<file path="config.mk">
export PLATFORM = ihp-sg13g2
export DESIGN_NAME = alu_result_fifo
export DESIGN_NICKNAME = d
export VERILOG_FILES = /design/src/rtl/alu_result_fifo.sv
export SDC_FILE = /design/constraint.sdc
export NUM_CORES = 1
export LEC_CHECK = 0
export CAP_MARGIN = 10
export CORE_MARGIN = 35
export CORE_UTILIZATION = 60
export DETAILED_ROUTE_END_ITERATION = 8
export DONT_BUFFER_PORTS = 1
export PLACE_DENSITY_LB_ADDON = 0.05
export SLEW_MARGIN = 20
export SYNTH_ARGS = -nofsm -noshare
export SYNTH_HDL_FRONTEND = slang
export SYNTH_SLANG_ARGS = --single-unit
</file>
<file path="constraint.sdc">
create_clock -name clk_i -period 2.99 [get_ports clk_i]
set_input_delay 0.299 -clock clk_i [delete_from_list [all_inputs] [get_ports clk_i]]
set_output_delay 0.299 -clock clk_i [all_outputs]
set_load 0.01 [all_outputs]
</file>
<file path="src/rtl/alu_result_fifo.sv">
// ---------------------------------------------------------------------------
// alu_result_fifo
// Capture stage behind the 4-bit ALU. Each valid ALU output is stored
// together with its opcode and carry flag in a small first-word-fall-through
// FIFO. The consumer reads the FIFO over a valid/ready handshake. A sticky
// overflow flag and a saturating carry-event counter are kept for status.
//
// Ports
//   clk_i          system clock, rising edge
//   rst_i          asynchronous active-high reset
//   clr_i          synchronous clear of overflow_o and carry_cnt_o only
//   in_valid_i     ALU output is valid this cycle (capture strobe)
//   in_code_i      opcode that produced in_result_i
//   in_result_i    ALU result
//   in_flag_c_i    ALU carry/borrow flag
//   in_ready_o     FIFO not full
//   out_valid_o    FIFO not empty
//   out_ready_i    consumer accepts the head entry
//   out_code_o     head opcode (0 when empty)
//   out_result_o   head result (0 when empty)
//   out_flag_c_o   head carry flag (0 when empty)
//   level_o        number of stored entries, 0..DEPTH
//   overflow_o     sticky, set when a capture is dropped
//   carry_cnt_o    accepted entries with carry set, saturates at 255
// ---------------------------------------------------------------------------
module alu_result_fifo #(
  parameter int DEPTH  = 4,
  parameter int RES_W  = 8,
  parameter int CODE_W = 3
) (
  input  logic                       clk_i,
  input  logic                       rst_i,
  input  logic                       clr_i,
  input  logic                       in_valid_i,
  input  logic [CODE_W-1:0]          in_code_i,
  input  logic [RES_W-1:0]           in_result_i,
  input  logic                       in_flag_c_i,
  output logic                       in_ready_o,
  output logic                       out_valid_o,
  input  logic                       out_ready_i,
  output logic [CODE_W-1:0]          out_code_o,
  output logic [RES_W-1:0]           out_result_o,
  output logic                       out_flag_c_o,
  output logic [$clog2(DEPTH):0]     level_o,
  output logic                       overflow_o,
  output logic [7:0]                 carry_cnt_o
);

  localparam int PTR_W = $clog2(DEPTH);
  localparam int LVL_W = PTR_W + 1;
  localparam int ENT_W = CODE_W + RES_W + 1;

  logic [ENT_W-1:0] mem_q [DEPTH];
  logic [PTR_W-1:0] wr_ptr_q, wr_ptr_d;
  logic [PTR_W-1:0] rd_ptr_q, rd_ptr_d;
  logic [LVL_W-1:0] level_q, level_d;
  logic             overflow_q, overflow_d;
  logic [7:0]       carry_cnt_q, carry_cnt_d;

  logic             full_s;
  logic             empty_s;
  logic             push_s;
  logic             pop_s;
  logic             drop_s;
  logic [ENT_W-1:0] head_s;

  // Full/empty come from the occupancy count, never from pointer equality.
  assign full_s  = (level_q == LVL_W'(DEPTH));
  assign empty_s = (level_q == {LVL_W{1'b0}});

  // The ALU cannot be stalled: a capture while full is lost, even if the
  // consumer pops on the same edge.
  assign push_s = in_valid_i && !full_s;
  assign pop_s  = out_ready_i && !empty_s;
  assign drop_s = in_valid_i && full_s;

  // Next-state computation for pointers, level and status registers.
  always_comb begin
    wr_ptr_d    = wr_ptr_q;
    rd_ptr_d    = rd_ptr_q;
    level_d     = level_q;
    overflow_d  = overflow_q;
    carry_cnt_d = carry_cnt_q;

    if (push_s) begin
      wr_ptr_d = wr_ptr_q + PTR_W'(1);
    end else begin
      wr_ptr_d = wr_ptr_q;
    end

    if (pop_s) begin
      rd_ptr_d = rd_ptr_q + PTR_W'(1);
    end else begin
      rd_ptr_d = rd_ptr_q;
    end

    case ({push_s, pop_s})
      2'b10:   level_d = level_q + LVL_W'(1);
      2'b01:   level_d = level_q - LVL_W'(1);
      default: level_d = level_q;
    endcase

    // A drop on the same edge as clr must still be reported.
    if (drop_s) begin
      overflow_d = 1'b1;
    end else if (clr_i) begin
      overflow_d = 1'b0;
    end else begin
      overflow_d = overflow_q;
    end

    // clr dominates a coincident increment.
    if (clr_i) begin
      carry_cnt_d = 8'd0;
    end else if (push_s && in_flag_c_i && (carry_cnt_q != 8'hFF)) begin
      carry_cnt_d = carry_cnt_q + 8'd1;
    end else begin
      carry_cnt_d = carry_cnt_q;
    end
  end

  // Control and status state with asynchronous reset.
  always_ff @(posedge clk_i or posedge rst_i) begin
    if (rst_i) begin
      wr_ptr_q    <= {PTR_W{1'b0}};
      rd_ptr_q    <= {PTR_W{1'b0}};
      level_q     <= {LVL_W{1'b0}};
      overflow_q  <= 1'b0;
      carry_cnt_q <= 8'd0;
    end else begin
      wr_ptr_q    <= wr_ptr_d;
      rd_ptr_q    <= rd_ptr_d;
      level_q     <= level_d;
      overflow_q  <= overflow_d;
      carry_cnt_q <= carry_cnt_d;
    end
  end

  // Entry storage; contents are don't-care until written, so no reset.
  always_ff @(posedge clk_i) begin
    if (push_s) begin
      mem_q[wr_ptr_q] <= {in_code_i, in_result_i, in_flag_c_i};
    end
  end

  // Fall-through head, forced to zero while the FIFO is empty.
  always_comb begin
    head_s = {ENT_W{1'b0}};
    if (!empty_s) begin
      head_s = mem_q[rd_ptr_q];
    end else begin
      head_s = {ENT_W{1'b0}};
    end
  end

  assign in_ready_o   = !full_s;
  assign out_valid_o  = !empty_s;
  assign out_code_o   = head_s[ENT_W-1 -: CODE_W];
  assign out_result_o = head_s[RES_W:1];
  assign out_flag_c_o = head_s[0];
  assign level_o      = level_q;
  assign overflow_o   = overflow_q;
  assign carry_cnt_o  = carry_cnt_q;

endmodule
</file>
# Yosys cells after proc, flatten, opt, wreduce, memory -nomap -nowiden
# Memory sizes are Yosys's and may differ from the RTL's.
# Cells that the tools add are included.
[totals] mem_bits_rw=48 register_bits=16 in_bits=17 n_memories=1
[mem_list] memory="mem_q" depth=4 width=12 rd=1 rd_clocked_by_memory_dff=0 write_ports=1 line="53" text="logic [ENT_W-1:0] mem_q [DEPTH];"
[op_classes] muxes=8 n_reduce_logical=11 n_addsub=5 n_eq_ne=4
[ops] operator="8-bit two-way mux" n=2
[ops] operator="12-bit two-way mux" n=1
[ops] operator="8-bit by 1-bit adder with 8-bit output (second input constant)" n=1
[ops] operator="8-bit != test (second input constant)" n=1
[ops] operator="3-bit case mux with 2 select lines" n=1
[ops] operator="2-bit nonzero test" n=3
[ops] operator="1-bit logical AND" n=5
[ops] operator="2-bit by 1-bit adder with 2-bit output (second input constant)" n=2
[ops] operator="1-bit two-way mux" n=4
[ops] operator="3-bit by 1-bit adder with 3-bit output (second input constant)" n=1
[ops] operator="3-bit == test (second input constant)" n=1
[ops] operator="3-bit zero test" n=1
[ops] operator="3-bit by 1-bit subtractor with 3-bit output (second input constant)" n=1
[ops] operator="2-bit by 1-bit == test with 1-bit output (second input constant)" n=1
[ops] operator="2-bit == test (second input constant)" n=1
[ops] operator="1-bit zero test" n=2

# Longest topological paths before layout
# Gate-level depths: netlist (run 1).
[depth] word_depth=7 depth_mapped=6

# Worst setup path before layout (run 1)
# OpenSTA, ideal clock, no wires.
[synth_path] path_type="register to register" start="register level_q[1], in the netlist level_o[1]" end="memory mem_q[1][10] (netlist name)" setup_ps=122 required_time_ps=2868 arrival_time_ps=968 stages_incl_launch_ff=6 slack_ps=1901 path_cell_list="dfrbpq_1 buf_16 o21ai_1 nor3_2 buf_8 mux2_1"
[synth_via] elab_chain_cells=5
[synth_rtl] element="from (decl)" line="56" text="logic [LVL_W-1:0] level_q, level_d;"
[synth_rtl] element="from (signal assigned)" line="127" text="level_q <= {LVL_W{1'b0}};"
[synth_rtl] element="from (signal assigned)" line="133" text="level_q <= level_d;"
[synth_rtl] element="3-bit == test" line="68" text="assign full_s = (level_q == LVL_W'(DEPTH));"
[synth_rtl] element="1-bit zero test" line="73" text="assign push_s = in_valid_i && !full_s;"
[synth_rtl] element="1-bit logical AND" line="73"
[synth_rtl] element="1-bit two-way mux" line="141" text="if (push_s) begin"
[synth_rtl] element="1-bit two-way mux (not written as such)" line="142" text="mem_q[wr_ptr_q] <= {in_code_i, in_result_i, in_flag_c_i};"
[synth_rtl] element="to (decl)" line="53"
# No other way between the ends.

# Worst setup path after layout (run 1)
[layout_path] start="register rd_ptr_q[0]" end="output port out_result_o[5]"
[layout_via] elab_chain_cells=2
[layout_rtl] element="from (decl)" line="55" text="logic [PTR_W-1:0] rd_ptr_q, rd_ptr_d;"
[layout_rtl] element="from (signal assigned)" line="126" text="rd_ptr_q <= {PTR_W{1'b0}};"
[layout_rtl] element="from (signal assigned)" line="132" text="rd_ptr_q <= rd_ptr_d;"
[layout_rtl] element="memory read 4 x 12 bit"
[layout_rtl] element="12-bit two-way mux" line="149" text="if (!empty_s) begin"
[layout_rtl] element="to (decl)" line="42" text="output logic [RES_W-1:0] out_result_o,"
# No other way between the ends.

==> impl_metrics.tcl, run 1 <==
set metrics [dict create \
    status "finished with violations" \
    violations "fanout limit" \
    cp_max_fo 6 \
    grt_max_degree 17 \
    yosys.area_share.simple_pct 9.21 \
    via_count 1793 \
    cts_resized 0 \
    drt_iter0_markers 86 \
    die_h_microns 166 \
    ios 43 \
    maxSlewViolCount 0 \
    p_sw_w 0.000718 \
    clock-sinks 64 \
    grt_pass1_vias 1960 \
    synth_top_cell_by_area "dfrbpq_1" \
    fin_nets 312 \
    p_comb_share_pct 25.8 \
    fmaxAchievable_ghz 0.528 \
    synth_xor_area_share_pct 1.04 \
    peakVddDrop_mv 6.28 \
    switching_share_pct 21.6 \
    muxShareOfSynthArea_pct 24.9 \
    worstMarginPinSlew_ns 0.586 \
    diodes 0 \
    power_frac_clock_pct 18.9 \
    synth_ff_type "dfrbpq_1" \
    first_pass_iters 4 \
    critPathCaptureType "primary output" \
    hold_buffers 0 \
    place.gp.congestion 0.492 \
    antenna_found_initial 0 \
    hold_viol 0 \
    n_tap_cell 0 \
    drv_fanout 1 \
    viasPerCell 6.12 \
    tns_ns 0 \
    fin_skew_ns 0.00297 \
    min_period_ns 1.89 \
    tritoncts "built" \
    die_w_microns 166 \
    p_leak_nw 197 \
    fp.coreArea_sq_mm 0.00871 \
    io_buffers 0 \
    htree_levels 4 \
    fp-row-count 24 \
    syn_area_sq_mm 0.00558 \
    ant_nets 0 \
    worstPathArrival_ns 1.59 \
    worst-setup-path-type "flop to primary output" \
    seqPwrFrac_pct 55.4 \
    ys_seq_area_share_pct 56.2 \
    power_density_mw_per_mm2 534 \
    total_power_w 0.00332 \
    post-route-period-util_pct 63.3 \
    setup_viol 0 \
    wl_per_cell_microns 30.7 \
    yosysWarnings 1 \
    synthDominantCellAreaShare_pct 56.2 \
    fin_ws_ns 1.10 \
    rsz0062_at_grt "no" \
    place_ws_ns 1.32 \
    syn-instance-count 228 \
    clock_latency_ns 0.33 \
    flow.area_growth_from_synthesis_pct 11.4 \
    hpwl_microns 6900 \
    synth_compound_area_share_pct 4.20 \
    critical_path_required_ns 2.69 \
    internal-power_w 0.00260 \
    grt_use_total_pct 4.55 \
    final_layout_size_suffix_gt1_share_pct 8.53 \
    cts_made_buffers 17 \
    cts_buffer_depth 2 \
    max_cap_violations 0 \
    final_util_pct 71.3 \
    routed_wl_microns 8990 \
    route.detailed.drc 0 \
    syn-mean-instance-area_sq_um 24.5 \
    clk_pin_slew_ns 0.03 \
    netlist_top_cells_area "dfrbpq_1 (56%), mux2_1 (16%), mux4_1 (8.2%), nor2b_1 (2.6%), a21oi_1 (1.6%)" \
    postCtsSetupRepairBufs 0 \
    synth.distinct_cells 29 \
    start_kind "flop" \
    overflow 0 \
    synth_seq_cells 64 \
    initial_utilization_pct 64.0 \
    die_area_sq_mm 0.0277 \
    cts_root_buffer "buf_4" \
    slew_headroom_pct 76.6 \
    hold_class "input pin to flop" \
    synth_comb_area_leader "multiplexers" \
    grt_first_pass_wirelength_microns 14000 \
]
## cells in the mapped netlist, types with 2 or more instances
master    count
dfrbpq_1     64
mux2_1       48
and4_1        3
a221oi_1      2
o21ai_1       7
buf_4         4
a21o_1        4
mux2_2        3
nor2b_1      16
buf_2         2
mux4_1       12
nand4_1       2
a21oi_1      10
nor3_2        3
and2_1        2
nand2b_1      6
nand3_1       7
xnor2_1       4
buf_8         2
nor3_1        3
buf_1         3
nand2_1       6
inv_1         9
## worst paths after layout
path	startpoint	endpoint	slack, ns	cells after the start
worst max-delay path	rd_ptr_q[0]$_DFFE_PP0P_	out_result_o[5]	1.10	4
worst min-delay path	clr_i	carry_cnt_o[2]$_DFFE_PP0P_	0.02	1
worst max register to register	level_o[2]$_DFFE_PP0P_	mem_q[3][11]$_DFFE_PP_	1.39	5
worst min register to register	mem_q[3][2]$_DFFE_PP_	mem_q[3][2]$_DFFE_PP_	0.32	1
max in group asynchronous	rst_i	rd_ptr_q[1]$_DFFE_PP0P_	2.32	3
min in group asynchronous	rst_i	carry_cnt_o[5]$_DFFE_PP0P_	0.17	1
## placed cells by master (no fill, tap or decap), drive strengths merged, types with 4 or more instances in the layout
cell	netlist	final
nand3	7	7
nor2b	16	16
xnor2	4	4
nand2	6	6
a21o	4	4
nor3	6	6
buf	12	30
o21ai	7	7
nand2b	6	6
mux4	12	12
tiehi	1	48
dfrbpq	64	64
a21oi	10	10
and4	4	4
inv	9	9
mux2	51	51
## per-stage QoR
| step | instances | hold WS [ns] | area (sq um) |
|---|---|---|---|
| floorplan | 275 | 0.299 | 5920 |
| global placement | 276 | 0.308 | 5820 |
| detailed placement | 276 | 0.310 | 5820 |
| CTS | 293 | 0.0167 | 6210 |
| global route | 293 | 0.00610 | 6210 |
| finish | 293 | 0.0245 | 6210 |
## metal layers
metal	vias up	wire length, microns	GRT usage (%)
Metal5	-	0	0
Metal4	0	81	0
Metal3	21	4020	7.47
Metal2	802	4890	11.1
Metal1	970	-	-
## layout make-up
cell class / count / area (sq um)
multi-input combinational: 142 / 2190
tie: 48 / 348
inverter: 9 / 49.0
fill: 369 / 2500
clock buffer: 17 / 392
timing repair buffer: 13 / 94.3
sequential: 64 / 3140
## logic make-up (layout without fill, tap and decap cells)
kind of cell / after synthesis / after routing
buf+inv: 21 / 39
xor+xnor: 4 / 4
simple gates: 52 / 52
compound gates: 23 / 23
mux: 63 / 63
other cells: 1 / 48
flops: 64 / 64
## state kept, by name, summed over array words and instances (netlist names)
| register | count |
|---|---|
| level_o | 3 |
| overflow_o | 1 |
| mem_q | 48 |
| rd_ptr_q | 2 |
| carry_cnt_o | 8 |
| wr_ptr_q | 2 |
## power by group through the flow
stage	clock, W	combinational, W	sequential (W)
5_1_grt	0.000672	0.000942	0.00187
3_3_place_gp	0	0.000865	0.00185
4_1_cts	0.000640	0.000885	0.00184
6_report	0.000626	0.000856	0.00184
2_1_floorplan	0	0.000808	0.00178
3_5_place_dp	0	0.000881	0.00185
## critical path, cell delays in order, from the launching register on
cell and delay (ns):
dfrbpq_1 0.30, buf_1 0.26, buf_1 0.30, mux4_1 0.30, nor2b_1 0.10
Note: power is estimated with default switching activity, not from simulation.
==> run 2, diff against run 1 <==
==> constraint.sdc (replaced) <==
create_clock -name clk_i -period 1.8 [get_ports clk_i]
set_input_delay 0.18 -clock clk_i [delete_from_list [all_inputs] [get_ports clk_i]]
set_output_delay 0.18 -clock clk_i [all_outputs]
set_load 0.01 [all_outputs]
==> run 2 against run 1 <==
Against the previous run:
- the run still ends with fanout limit unresolved
- flip-flop and latch count did not move
- largest power group unchanged
- die area did not move
- global-route usage rose by 0.11 points
==> impl_metrics.tcl, run 2 (synthesis gave the netlist of run 1 again) <==
set metrics [dict create \
    routed_wl_microns 9410 \
    cts_made_buffers 17 \
    drt_iter0_markers 70 \
    postCtsSetupRepairBufs 0 \
    drv_fanout 1 \
    clk_pin_slew_ns 0.03 \
    grt_max_degree 17 \
    post-route-period-util_pct 83.5 \
    min_period_ns 1.50 \
    clock-sinks 64 \
    ant_nets 0 \
    die_h_microns 166 \
    via_count 1877 \
    whs_ns 0.0335 \
    critical_path_required_ns 1.62 \
    diodes 0 \
    route.detailed.drc 0 \
    rsz0062_at_grt "no" \
    tns_ns 0 \
    fp.coreArea_sq_mm 0.00871 \
    die_w_microns 166 \
    p_leak_nw 187 \
    hold_viol 0 \
    die_area_sq_mm 0.0277 \
    final_util_pct 74.8 \
    violations "fanout limit" \
    status "finished with violations" \
    final_layout_size_suffix_gt1_share_pct 9.32 \
    cts_buffer_depth 2 \
    regArea_sq_mm 0.00314 \
    final_common_cell "dfrbpq_1" \
    setup_viol 0 \
    viasPerCell 6.04 \
    fmaxAchievable_ghz 0.665 \
    fin_ws_ns 0.297 \
    overflow 0 \
    regMostFlops "mem_q" \
    peakVddDrop_mv 5.33 \
    cts_root_buffer "buf_4" \
    fin_skew_ns 0.00390 \
    grt_pass1_vias 1992 \
    most-common-layout-cells "dfrbpq_1 (64), mux2_1 (48), tiehi (48), buf_8 (17)" \
    power_density_mw_per_mm2 859 \
    worst-setup-path-type "flop to primary output" \
    grt_use_total_pct 4.66 \
    fin_nets 330 \
    slew_headroom_pct 76.7 \
    maxSlewViolCount 0 \
    ios 43 \
    htree_levels 4 \
    io_buffers 0 \
    multi_input_area_sq_mm 0.00220 \
    fp-row-count 24 \
    grt_first_pass_wirelength_microns 14100 \
    cp_max_fo 8 \
    worstMarginPinSlew_ns 0.585 \
    initial_utilization_pct 64.0 \
    flow.area_growth_from_synthesis_pct 16.9 \
    largest_reg_flops 48 \
    critPathCaptureType "primary output" \
    tritoncts "built" \
    place_ws_ns 0.313 \
    clock_latency_ns 0.33 \
    place.gp.congestion 0.497 \
    max_cap_violations 0 \
    start_kind "flop" \
    fillers 335 \
    antenna_found_initial 0 \
    wl_per_cell_microns 30.3 \
    n_tap_cell 0 \
    hpwl_microns 7160 \
    worstPathArrival_ns 1.32 \
    first_pass_iters 4 \
    hold_class "input pin to flop" \
]
[run 2: repair_timing]
item | in CTS | in global routing
setup endpoints to repair | 0 | 2
hold buffers | 15 | 1
endpoints found under the hold margin | 57 | 2
resized for setup | 0 | 1
[run 2: stage by stage]
stage	total power (W)	area (sq um)	cells
2_1_floorplan	0.00430	5920	275
3_3_place_gp	0.00453	5860	278
3_5_place_dp	0.00458	5860	278
4_1_cts	0.00565	6490	310
5_1_grt	0.00585	6520	311
6_report	0.00559	6520	311
[run 2: final timing paths]
| path | from | end | slack [ns] | cells after the start |
|---|---|---|---|---|
| max in group asynchronous | rst_i | wr_ptr_q[1]$_DFFE_PP0P_ | 1.45 | 2 |
| setup / recovery | level_o[2]$_DFFE_PP0P_ | out_result_o[0] | 0.30 | 4 |
| setup reg to reg | level_o[0]$_DFFE_PP0P_ | mem_q[0][6]$_DFFE_PP_ | 0.34 | 5 |
| hold reg to reg | mem_q[2][10]$_DFFE_PP_ | mem_q[2][10]$_DFFE_PP_ | 0.32 | 1 |
| min in group asynchronous | rst_i | carry_cnt_o[0]$_DFFE_PP0P_ | 0.09 | 1 |
| hold / removal | out_ready_i | level_o[1]$_DFFE_PP0P_ | 0.03 | 2 |
[run 2: cell type report]
| class | count | area share, % |
|---|---|---|
| sequential | 64 | 48.1 |
| timing repair buffer | 31 | 5.99 |
| tie | 48 | 5.35 |
| multi-input combinational | 142 | 33.8 |
| inverter | 9 | 0.752 |
| clock buffer | 17 | 6.02 |
[run 2: layer usage]
layer | track usage [%] | routed length [microns] | up-vias
Metal4 | 0 | 89 | 0
Metal1 | - | - | 1011
Metal2 | 11.2 | 5100 | 846
Metal3 | 7.79 | 4220 | 20
Metal5 | 0 | 0 | -
[run 2: critical path, stage by stage (launching register included)]
cell	delay [ns]
dfrbpq_1	0.22
buf_1	0.18
nor3_2	0.22
buf_1	0.23
nor2b_1	0.14
[run 2: power by group]
part / switching (W) / total (W) / internal [W]
combinational: 0.000592 / 0.00150 / 0.000913
sequential: 0.000267 / 0.00304 / 0.00278
clock: 0.000377 / 0.00105 / 0.000668
total: 0.00124 / 0.00559 / 0.00436
==> run 3, diff against run 2 <==
==> constraint.sdc (replaced) <==
create_clock -name clk_i -period 1.43 [get_ports clk_i]
set_input_delay 0.143 -clock clk_i [delete_from_list [all_inputs] [get_ports clk_i]]
set_output_delay 0.143 -clock clk_i [all_outputs]
set_load 0.01 [all_outputs]
==> run 3 against run 2 <==
Against the previous run:
- the run still ends with fanout limit unresolved
- wire length fell by 1.3%
- largest power group unchanged
- clock-buffer cell count did not move
- register-to-register slack got worse by 0.17 ns
- highest routed layer unchanged
- largest cell class unchanged
==> impl_metrics.tcl, run 3 (synthesis gave the netlist of run 1 again) <==
set metrics [dict create \
    timing.rr.start "level_o[2]$_DFFE_PP0P_" \
    n_tap_cell 0 \
    grt_first_pass_wirelength_microns 14200 \
    cp_max_fo 8 \
    fp-row-count 24 \
    first_pass_iters 4 \
    fmaxAchievable_ghz 0.762 \
    worstMarginPinSlew_ns 0.437 \
    route.detailed.drc 0 \
    ant_nets 0 \
    tritoncts "built" \
    overflow 0 \
    most-common-layout-cells "dfrbpq_1 (63), mux2_1 (48), tiehi (48), buf_1 (17)" \
    power_density_mw_per_mm2 1070 \
    die_w_microns 166 \
    cts_made_buffers 17 \
    min_path_cells 3 \
    p_leak_nw 182 \
    worstRegToRegCells 5 \
    status "finished with violations" \
    clock_latency_ns 0.33 \
    clk_pin_slew_ns 0.03 \
    critical_path_required_ns 1.29 \
    peakVddDrop_mv 7.14 \
    die_h_microns 166 \
    whs_ns 0.0276 \
    fin_nets 337 \
    initial_utilization_pct 64.0 \
    fin_ws_ns 0.118 \
    hold_start "out_ready_i" \
    via_count 1883 \
    regMostFlops "mem_q" \
    fp.coreArea_sq_mm 0.00871 \
    postCtsSetupRepairBufs 0 \
    cts_buffer_depth 2 \
    drt_iter0_markers 121 \
    htree_levels 4 \
    r2r_setup_slack_ns 0.17 \
    grt_pass1_vias 2087 \
    critPathCaptureType "primary output" \
    flow.area_growth_from_synthesis_pct 17.5 \
    grt_use_total_pct 4.64 \
    place_ws_ns 0.142 \
    worstReg2RegEnd "mem_q[1][0]$_DFFE_PP_" \
    antenna_found_initial 0 \
    violations "fanout limit" \
    min_to "level_o[2]$_DFFE_PP0P_" \
    cts_root_buffer "buf_4" \
    place.gp.congestion 0.494 \
    wl_per_cell_microns 29.2 \
    worst-setup-path-type "flop to primary output" \
    final_common_cell "dfrbpq_1" \
    total_power_w 0.00703 \
    largest_reg_flops 48 \
    worstPathArrival_ns 1.17 \
    viasPerCell 5.92 \
    routed_wl_microns 9290 \
    post-route-period-util_pct 91.7 \
    final_layout_size_suffix_gt1_share_pct 10.4 \
    placed_area_sq_mm 0.00589 \
    fin_skew_ns 0.00203 \
    ios 43 \
    tns_ns 0 \
    grt_max_degree 17 \
    diodes 0 \
    design_area_sq_mm 0.00655 \
    setup_viol 0 \
    io_buffers 0 \
    max_cap_violations 0 \
    drv_fanout 1 \
    slew_headroom_pct 82.6 \
    maxSlewViolCount 0 \
    hpwl_microns 7000 \
    start_kind "flop" \
    hold_class "input pin to flop" \
    clock-sinks 64 \
    rsz0062_at_grt "no" \
    die_area_sq_mm 0.0277 \
    min_period_ns 1.31 \
    hold_viol 0 \
]
-- run 3: cell types whose count changed in the layout (fill, tap and decap cells not counted) --
cell | before | now
buf_8 | 17 | 16
dfrbpq_2 | 0 | 1
dlygate4sd3_1 | 16 | 15
dfrbpq_1 | 64 | 63
buf_2 | 2 | 6
buf_1 | 12 | 17
-- run 3: repair_timing --
item,4_1_cts,5_1_grt
hold buffers,15,0
resized for setup,0,3
setup endpoints to repair,0,9
hold endpoints to repair,60,0
-- run 3: power breakdown --
| part | switching [W] | total, W | internal, W |
|---|---|---|---|
| clock | 0.000461 | 0.00130 | 0.000840 |
| combinational | 0.000751 | 0.00191 | 0.00116 |
| sequential | 0.000324 | 0.00382 | 0.00350 |
| total | 0.00154 | 0.00703 | 0.00550 |
-- run 3: worst max path at each step --
stage / startpoint / endpoint / slack, ns / depth (start not counted)
2_1_floorplan: level_o[1]$_DFFE_PP0P_ / mem_q[1][10]$_DFFE_PP_ / 0.34 / 5
3_3_place_gp: level_o[0]$_DFFE_PP0P_ / mem_q[3][1]$_DFFE_PP_ / 0.18 / 5
3_5_place_dp: level_o[0]$_DFFE_PP0P_ / mem_q[3][1]$_DFFE_PP_ / 0.14 / 5
4_1_cts: level_o[2]$_DFFE_PP0P_ / out_result_o[0] / 0.02 / 3
5_1_grt: rd_ptr_q[1]$_DFFE_PP0P_ / out_result_o[0] / 0.02 / 3
6_report: rd_ptr_q[1]$_DFFE_PP0P_ / out_result_o[0] / 0.12 / 3
-- run 3: stage by stage --
| step | util [%] | cells |
|---|---|---|
| 2_1_floorplan | - | 275 |
| 3_3_place_gp | 67.6 | 284 |
| 3_5_place_dp | 67.6 | 284 |
| 4_1_cts | 74.9 | 316 |
| 5_1_grt | 75.2 | 318 |
| 6_report | 75.2 | 318 |
-- run 3: critical path, stage by stage (launching register included) --
cell and delay [ns]:
dfrbpq_1 0.33, buf_2 0.21, mux4_1 0.12, nor2b_1 0.18
-- run 3: layer usage --
| metal | part of all wire [%] | vias up | GRT usage [%] | routed length, microns |
|---|---|---|---|---|
| Metal2 | 53 | 839 | 10.9 | 4970 |
| Metal5 | 0 | - | 0 | 0 |
| Metal4 | 0.97 | 0 | 0 | 90 |
| Metal3 | 46 | 21 | 7.95 | 4230 |
| Metal1 | - | 1023 | - | - |
-- run 3: final cells by class --
type	instances	area, sq um
flip-flops and latches	64	3140
multi-input cells	142	2200
fillers	359	2160
repair buffers	38	423
clock buffers	17	392
tie cells	48	348
inverters	9	49.0
